<file path="src/rtl/fftgen_fp_pkg.sv">
// ---------------------------------------------------------------------------
// fftgen_fp_pkg : single-precision field constants shared by the FFT FP blocks
// Rev 1.0
// ---------------------------------------------------------------------------
`default_nettype none

package fftgen_fp_pkg;
  typedef logic [31:0] sp_float_t;

  localparam int FP_SIGN    = 31;
  localparam int FP_EXP_HI  = 30;
  localparam int FP_EXP_LO  = 23;
  localparam int FP_MANT_HI = 22;

  localparam sp_float_t FP_ZERO = 32'h0000_0000;
  localparam sp_float_t FP_NAN  = 32'hFFFF_FFFF;
endpackage

`default_nettype wire

</file>
<file path="src/rtl/fp_add_sched_if.sv">
// ---------------------------------------------------------------------------
// fp_add_sched_if : requester and result handshake bundle for fp_add_sched
// Rev 1.0
// ---------------------------------------------------------------------------
`default_nettype none

interface fp_add_sched_if
  import fftgen_fp_pkg::*;
#(
  parameter int NREQ = 4
);
  localparam int IDW = $clog2(NREQ);

  logic [NREQ-1:0]    req_valid;
  logic [NREQ-1:0]    req_ready;
  logic [NREQ*32-1:0] req_a;
  logic [NREQ*32-1:0] req_b;
  logic               res_valid;
  logic               res_ready;
  sp_float_t          res_z;
  logic [IDW-1:0]     res_id;
  logic               res_err;

  modport master (
    output req_valid, req_a, req_b, res_ready,
    input  req_ready, res_valid, res_z, res_id, res_err
  );

  modport slave (
    input  req_valid, req_a, req_b, res_ready,
    output req_ready, res_valid, res_z, res_id, res_err
  );
endinterface

`default_nettype wire

</file>
<file path="src/rtl/rr_arbiter.sv">
// ---------------------------------------------------------------------------
// rr_arbiter : one-hot round-robin grant searching upward from ptr with wrap
// Rev 1.0
// ---------------------------------------------------------------------------
`default_nettype none

module rr_arbiter #(
  parameter int NREQ = 4,
  localparam int IDW = $clog2(NREQ)
) (
  input  logic [NREQ-1:0] req,
  input  logic [IDW-1:0]  ptr,
  input  logic            en,
  output logic [NREQ-1:0] gnt,
  output logic [IDW-1:0]  gnt_id
);
  int   w_idx;
  logic w_found;

  always_comb begin
    gnt     = '0;
    gnt_id  = '0;
    w_found = 1'b0;
    w_idx   = 0;
    for (int k = 0; k < NREQ; k++) begin
      w_idx = int'(ptr) + k;
      if (w_idx >= NREQ) begin
        w_idx = w_idx - NREQ;
      end
      if (en && !w_found && req[w_idx]) begin
        w_found    = 1'b1;
        gnt[w_idx] = 1'b1;
        gnt_id     = IDW'(w_idx);
      end
    end
  end
endmodule

`default_nettype wire

</file>
<file path="src/rtl/sradd.sv">
// ---------------------------------------------------------------------------
// sradd : combinational same-sign SP adder (truncating, x+0 = x)
// Rev 1.0
// ---------------------------------------------------------------------------
`default_nettype none

module sradd
  import fftgen_fp_pkg::*;
(
  input  sp_float_t a,
  input  sp_float_t b,
  output sp_float_t z
);
  logic [7:0]  w_e_big;
  logic [7:0]  w_e_diff;
  logic [23:0] w_m_big;
  logic [23:0] w_m_small;
  logic [24:0] w_sum;
  logic        w_a_big;

  always_comb begin
    w_a_big   = (a[FP_EXP_HI:FP_EXP_LO] >= b[FP_EXP_HI:FP_EXP_LO]);
    w_e_big   = w_a_big ? a[FP_EXP_HI:FP_EXP_LO] : b[FP_EXP_HI:FP_EXP_LO];
    w_e_diff  = w_a_big ? (a[FP_EXP_HI:FP_EXP_LO] - b[FP_EXP_HI:FP_EXP_LO])
                        : (b[FP_EXP_HI:FP_EXP_LO] - a[FP_EXP_HI:FP_EXP_LO]);
    w_m_big   = w_a_big ? {|a[FP_EXP_HI:FP_EXP_LO], a[FP_MANT_HI:0]}
                        : {|b[FP_EXP_HI:FP_EXP_LO], b[FP_MANT_HI:0]};
    w_m_small = w_a_big ? {|b[FP_EXP_HI:FP_EXP_LO], b[FP_MANT_HI:0]}
                        : {|a[FP_EXP_HI:FP_EXP_LO], a[FP_MANT_HI:0]};
    w_m_small = (w_e_diff > 8'd23) ? 24'd0 : (w_m_small >> w_e_diff);
    w_sum     = {1'b0, w_m_big} + {1'b0, w_m_small};
    // carry out of the hidden bit renormalises by one place
    if (w_sum[24]) begin
      z = {a[FP_SIGN], w_e_big + 8'd1, w_sum[23:1]};
    end else begin
      z = {a[FP_SIGN], w_e_big, w_sum[22:0]};
    end
    if (a == FP_ZERO) begin
      z = b;
    end else if (b == FP_ZERO) begin
      z = a;
    end
  end
endmodule

`default_nettype wire

</file>
<file path="src/rtl/fp_add_sched.sv">
// ---------------------------------------------------------------------------
// fp_add_sched : round-robin scheduler sharing one SP adder, 2-stage pipeline
// Rev 1.0
// ---------------------------------------------------------------------------
`default_nettype none

module fp_add_sched
  import fftgen_fp_pkg::*;
#(
  parameter int NREQ = 4
) (
  input  logic            clk,
  input  logic            rst,
  fp_add_sched_if.slave   bus
);
  localparam int IDW = $clog2(NREQ);

  logic           r_s1_valid;
  sp_float_t      r_s1_a;
  sp_float_t      r_s1_b;
  logic [IDW-1:0] r_s1_id;
  logic           r_s2_valid;
  sp_float_t      r_s2_z;
  logic [IDW-1:0] r_s2_id;
  logic           r_s2_err;
  logic [IDW-1:0] r_rr_ptr;

  logic           w_s2_adv;
  logic           w_s1_adv;
  logic           w_arb_en;
  logic           w_accept;
  logic [IDW-1:0] w_gnt_id;
  logic [IDW-1:0] w_next_ptr;
  sp_float_t      w_sel_a;
  sp_float_t      w_sel_b;
  sp_float_t      w_sum;
  logic           w_err;

  assign w_s2_adv = !r_s2_valid || bus.res_ready;
  assign w_s1_adv = !r_s1_valid || w_s2_adv;
  // no grant may be offered while reset holds the pipeline empty
  assign w_arb_en = w_s1_adv && !rst;
  assign w_accept = w_arb_en && (|bus.req_valid);

  rr_arbiter #(.NREQ(NREQ)) u_arb (
    .req    (bus.req_valid),
    .ptr    (r_rr_ptr),
    .en     (w_arb_en),
    .gnt    (bus.req_ready),
    .gnt_id (w_gnt_id)
  );

  assign w_sel_a    = bus.req_a[{w_gnt_id, 5'd0} +: 32];
  assign w_sel_b    = bus.req_b[{w_gnt_id, 5'd0} +: 32];
  assign w_next_ptr = (w_gnt_id == IDW'(NREQ - 1)) ? '0 : w_gnt_id + 1'b1;

  sradd u_sradd (
    .a (r_s1_a),
    .b (r_s1_b),
    .z (w_sum)
  );

  assign w_err = (r_s1_a[FP_SIGN] != r_s1_b[FP_SIGN]) &&
                 (r_s1_a != FP_ZERO) && (r_s1_b != FP_ZERO);

  always_ff @(posedge clk or posedge rst) begin
    if (rst) begin
      r_s1_valid <= 1'b0;
      r_s1_a     <= FP_ZERO;
      r_s1_b     <= FP_ZERO;
      r_s1_id    <= '0;
      r_s2_valid <= 1'b0;
      r_s2_z     <= FP_ZERO;
      r_s2_id    <= '0;
      r_s2_err   <= 1'b0;
      r_rr_ptr   <= '0;
    end else begin
      if (w_s1_adv) begin
        r_s1_valid <= w_accept;
        if (w_accept) begin
          r_s1_a  <= w_sel_a;
          r_s1_b  <= w_sel_b;
          r_s1_id <= w_gnt_id;
        end
      end
      if (w_s2_adv) begin
        r_s2_valid <= r_s1_valid;
        if (r_s1_valid) begin
          r_s2_z   <= w_err ? FP_NAN : w_sum;
          r_s2_id  <= r_s1_id;
          r_s2_err <= w_err;
        end
      end
      if (w_accept) begin
        r_rr_ptr <= w_next_ptr;
      end
    end
  end

  assign bus.res_valid = r_s2_valid;
  assign bus.res_z     = r_s2_z;
  assign bus.res_id    = r_s2_id;
  assign bus.res_err   = r_s2_err;
endmodule

`default_nettype wire

</file>
<file path="src/flat_wrapper.sv">
// flat-port wrapper written by rule: the top's interface ports become plain ports
module fp_add_sched_flat import fftgen_fp_pkg::*;
#(
  parameter int NREQ = 4
)
  (clk, rst, bus_req_valid, bus_req_a, bus_req_b, bus_res_ready, bus_req_ready, bus_res_valid, bus_res_z, bus_res_id, bus_res_err);
  fp_add_sched_if #(.NREQ(NREQ)) bus_i ();
  input  logic clk;
  input  logic rst;
  input wire logic [$bits(bus_i.req_valid)-1:0] bus_req_valid;
  input wire logic [$bits(bus_i.req_a)-1:0] bus_req_a;
  input wire logic [$bits(bus_i.req_b)-1:0] bus_req_b;
  input wire logic [$bits(bus_i.res_ready)-1:0] bus_res_ready;
  output wire logic [$bits(bus_i.req_ready)-1:0] bus_req_ready;
  output wire logic [$bits(bus_i.res_valid)-1:0] bus_res_valid;
  output wire logic [$bits(bus_i.res_z)-1:0] bus_res_z;
  output wire logic [$bits(bus_i.res_id)-1:0] bus_res_id;
  output wire logic [$bits(bus_i.res_err)-1:0] bus_res_err;
  assign bus_i.req_valid = bus_req_valid;
  assign bus_i.req_a = bus_req_a;
  assign bus_i.req_b = bus_req_b;
  assign bus_i.res_ready = bus_res_ready;
  assign bus_req_ready = bus_i.req_ready;
  assign bus_res_valid = bus_i.res_valid;
  assign bus_res_z = bus_i.res_z;
  assign bus_res_id = bus_i.res_id;
  assign bus_res_err = bus_i.res_err;
  fp_add_sched #(.NREQ(NREQ)) u_core (.clk(clk), .rst(rst), .bus(bus_i));
endmodule
</file>
<file path="config.mk">
export PLATFORM = ihp-sg13g2
export DESIGN_NAME = fp_add_sched_flat
export DESIGN_NICKNAME = d
export VERILOG_FILES = /design/src/rtl/fftgen_fp_pkg.sv /design/src/rtl/fp_add_sched_if.sv /design/src/rtl/rr_arbiter.sv /design/src/rtl/sradd.sv /design/src/rtl/fp_add_sched.sv /design/src/flat_wrapper.sv
export SDC_FILE = /design/constraint.sdc
export NUM_CORES = 1
export LEC_CHECK = 0
export BUFFER_PORTS_ARGS = -buffer_cell sg13g2_buf_2
export CORE_MARGIN = 20
export CORE_UTILIZATION = 50
export CTS_BUF_LIST = sg13g2_buf_8
export DETAILED_ROUTE_END_ITERATION = 6
export PLACE_DENSITY = 0.74
export SYNTH_ARGS = -nofsm -noshare
export SYNTH_HDL_FRONTEND = slang
export SYNTH_HIERARCHICAL = 1
export SYNTH_SLANG_ARGS = --single-unit
</file>
<file path="constraint.sdc">
create_clock -name clk -period 5.82 [get_ports clk]
set_input_delay 1.164 -clock clk [delete_from_list [all_inputs] [get_ports clk]]
set_output_delay 1.164 -clock clk [all_outputs]
set_load 0.02 [all_outputs]
</file>
==> run_results.csv <==
group,metric,value,unit
drt,drt_pass1_iterations,4,
drt,viasPerCell,7.11,
sta,min_period,5.37,ns
critical_path,critPathLaunch,"u_core/r_s1_a[29]",
critical_path,worstPathRequired,5.95,ns
synth,synth_top_area_cell,"dfrbpq_1",
clock_tree,root_buffer,"buf_8",
synth,yosysTopAreaCellShare,25.1,%
sta,max_freq,186,MHz
synth,ys_warn_count,6,
global_route,grt_max_degree,17,
sta,hold_violations,0,
global_route,antenna_found_initial,0,
synth,synth_cells,1210,
drt,avgRoutedWirePerCell,35.2,um
critical_path,timing.rr.start,"u_core/r_s1_a[29]",
clock_tree,ctsResizeCount,0,
sta,tightest_slew,0.618,ns
synth,synth_common_cells,"161 x mux2_1, 105 x dfrbpq_1, 92 x mux4_1, 80 x a21oi_1, 80 x nand2_1",
drt,drc,0,
synth,yosys_most_used_dff,"dfrbpq_1",
clock_tree,clkTransAtPathRegs,0.04,ns
critical_path,critPathCapture,"u_core/bus.res_z[15]",
status,failed_checks,"max-fanout violations",
floorplan,rows,52,
sta,drv_slew,0,
synth,synth.top_cells.by_area,"dfrbpq_1 25%, mux4_1 17%, mux2_1 14%",
global_route,overflow,0,
critical_path,crit_path_max_fanout,8,
status,status,"complete, but fails checks",
drt,antenna_left,0,
critical_path,crit_path_end_kind,"register",
synth,postSynthAreaPerCell,16.9,sq um
synth,seq_area_frac_synth,25.1,%
floorplan,die_w,242,um
min_path,whs_path_depth,1,
synth,yosysMostFrequentCell,"mux2_1",
clock_tree,htree_levels,4,
global_route,grt_pass1_wl,81200,um
synth,synth-seq-cells,105,
min_path,hp-class,"reg -> reg",
clock_tree,clk_latency,0.25,ns
clock_tree,cts_made_buffers,17,
sta,setup_viol,0,
critical_path,cp-start-kind,"register",
clock_tree,cts.sinks,105,
clock_tree,cts_hold_buf,0,
sta,fin_crit_sh,92.2,%
sta,rsz0062_at_grt,"false",
synth,netlist_area,0.0205,sq mm
layout,drive_above_1_share,23.1,%
global_route,track_usage,12.1,%
floorplan,top_level_ports,303,
layout,nets,1805,
place,io_buffers,302,
sta,relSlewSlack,75.4,%
global_route,grt_pass1_vias,11218,
critical_path,cp_data_arrival_time,5.50,ns
drt,vias,10995,
critical_path,ff2ff_setup_slack,0.45,ns
floorplan,coreArea,0.0397,sq mm
place,hpwl,46200,um
critical_path,r2r_cells,26,
run,drv_cap,0,
critical_path,critical_path_class,"reg -> reg",
floorplan,die_area,0.0587,sq mm
floorplan,die_y,242,um
layout,antennaDiodeCount,0,
critical_path,rr_endpoint,"u_core/bus.res_z[15]",
sta,drv_fanout,1,
drt,finalWirelength,54400,um
layout,synthToLayoutAreaGrowth,13.4,%
synth,syn-num-nets,1473,
clock_tree,clockBufferDepth,2,
clock_tree,cts_setup_buffers,0,
place,place.gp.congestion,0.713,
sta,finClkSkew,0.0127,ns
drt,drtIter0Drc,751,
clock_tree,cts_tree,"done",
sta,fin_tns_setup,0,ns
floorplan,initial_core_util,51.5,%
floorplan,taps,0,
synth,ys_types,41,
-- worst min path at each step --
stage                                   from              endpoint  slack [ns]
after floorplan           u_core/r_rr_ptr[0]    u_core/r_rr_ptr[0]        0.28
after global placement     u_core/r_s1_valid  u_core/bus.res_valid        0.30
after detailed placement  u_core/bus.res_err    u_core/bus.res_err        0.30
after CTS                  u_core/r_s1_valid  u_core/bus.res_valid        0.31
after global routing      u_core/bus.res_err    u_core/bus.res_err        0.33
final                     u_core/bus.res_err    u_core/bus.res_err        0.31
-- registers in the layout, indices dropped and copies added (netlist names) --
signal and cells:
u_core/bus.res_z 32, u_core/r_s1_a 32, u_core/r_s1_b 32, u_core/bus.res_id 2
u_core/r_rr_ptr 2, u_core/r_s1_id 2, u_core/bus.res_err 1, u_core/bus.res_valid 1
u_core/r_s1_valid 1
-- kinds of logic (layout without fill, tap and decap cells) --
kind of cell	count (synthesis)	count (layout)	share of synthesized area [%]
xor+xnor	65	65	4.61
compound gates	209	209	10.5
simple gates	440	440	21.0
flops	105	105	25.1
buf+inv	136	473	7.17
mux	255	255	31.6
-- stage by stage --
step	area (sq um)	setup slack [ns]	hold slack, ns	utilization (%)	std cells
after floorplan	20500	1.05	0.282	-	1210
after global placement	22800	0.848	0.303	57.3	1523
after detailed placement	22800	0.596	0.305	57.3	1523
after CTS	23200	0.587	0.314	58.4	1547
after global routing	23200	0.134	0.330	58.4	1547
final	23200	0.451	0.309	58.4	1547
-- per-layer routing --
| layer | global-route usage [%] | routed length, um | vias to the layer above |
|---|---|---|---|
| Metal1 | - | - | 5357 |
| Metal2 | 26.1 | 23300 | 5112 |
| Metal3 | 21.9 | 27800 | 495 |
| Metal4 | 0.602 | 3150 | 31 |
| Metal5 | 0.0591 | 200 | - |
-- worst max-delay path, stage by stage (launching register included) --
cell	delay, ns
dfrbpq_1	0.21
buf_1	0.19
xor2_1	0.16
nor2_1	0.15
nand3_1	0.38
a21o_1	0.27
buf_1	0.15
a21oi_1	0.19
o21ai_1	0.17
nand2_1	0.25
buf_1	0.23
buf_1	0.26
mux2_1	0.23
and3_1	0.12
a22oi_1	0.22
nand2_1	0.15
and3_1	0.12
a221oi_1	0.28
o21ai_1	0.21
a22oi_1	0.17
nor3_2	0.06
a21oi_2	0.21
buf_1	0.22
buf_1	0.23
mux2_1	0.21
mux2_1	0.11
or2_2	0.12
-- layout make-up --
| class | count | area [sq um] |
|---|---|---|
| flip-flops and latches | 105 | 5140 |
| multi-input cells | 969 | 13800 |
| repair buffers | 424 | 3630 |
| clock inverters | 7 | 38.1 |
| inverters | 25 | 140 |
| clock buffers | 17 | 401 |
| fillers | 2135 | 16500 |
-- placed cells by master, fill, tap and decap left out, drive strengths merged --
| cell | count |
|---|---|
| dfrbpq | 105 |
| nand2b | 25 |
| or3 | 2 |
| mux4 | 92 |
| nor4 | 42 |
| or4 | 3 |
| or2 | 38 |
| inv | 32 |
| mux2 | 163 |
| nor3 | 29 |
| a21o | 26 |
| xnor2 | 40 |
| a22oi | 25 |
| and4 | 9 |
| o21ai | 58 |
| nand3b | 6 |
| nor2 | 49 |
| nand2 | 82 |
| nor2b | 21 |
| a21oi | 83 |
| a221oi | 17 |
| xor2 | 25 |
| nand3 | 40 |
| nand4 | 24 |
| buf | 441 |
| and2 | 48 |
| and3 | 22 |
Power is left out: the tool's default activity adds up to more than one toggle a clock period on the data nets, which glitch-free logic cannot reach.
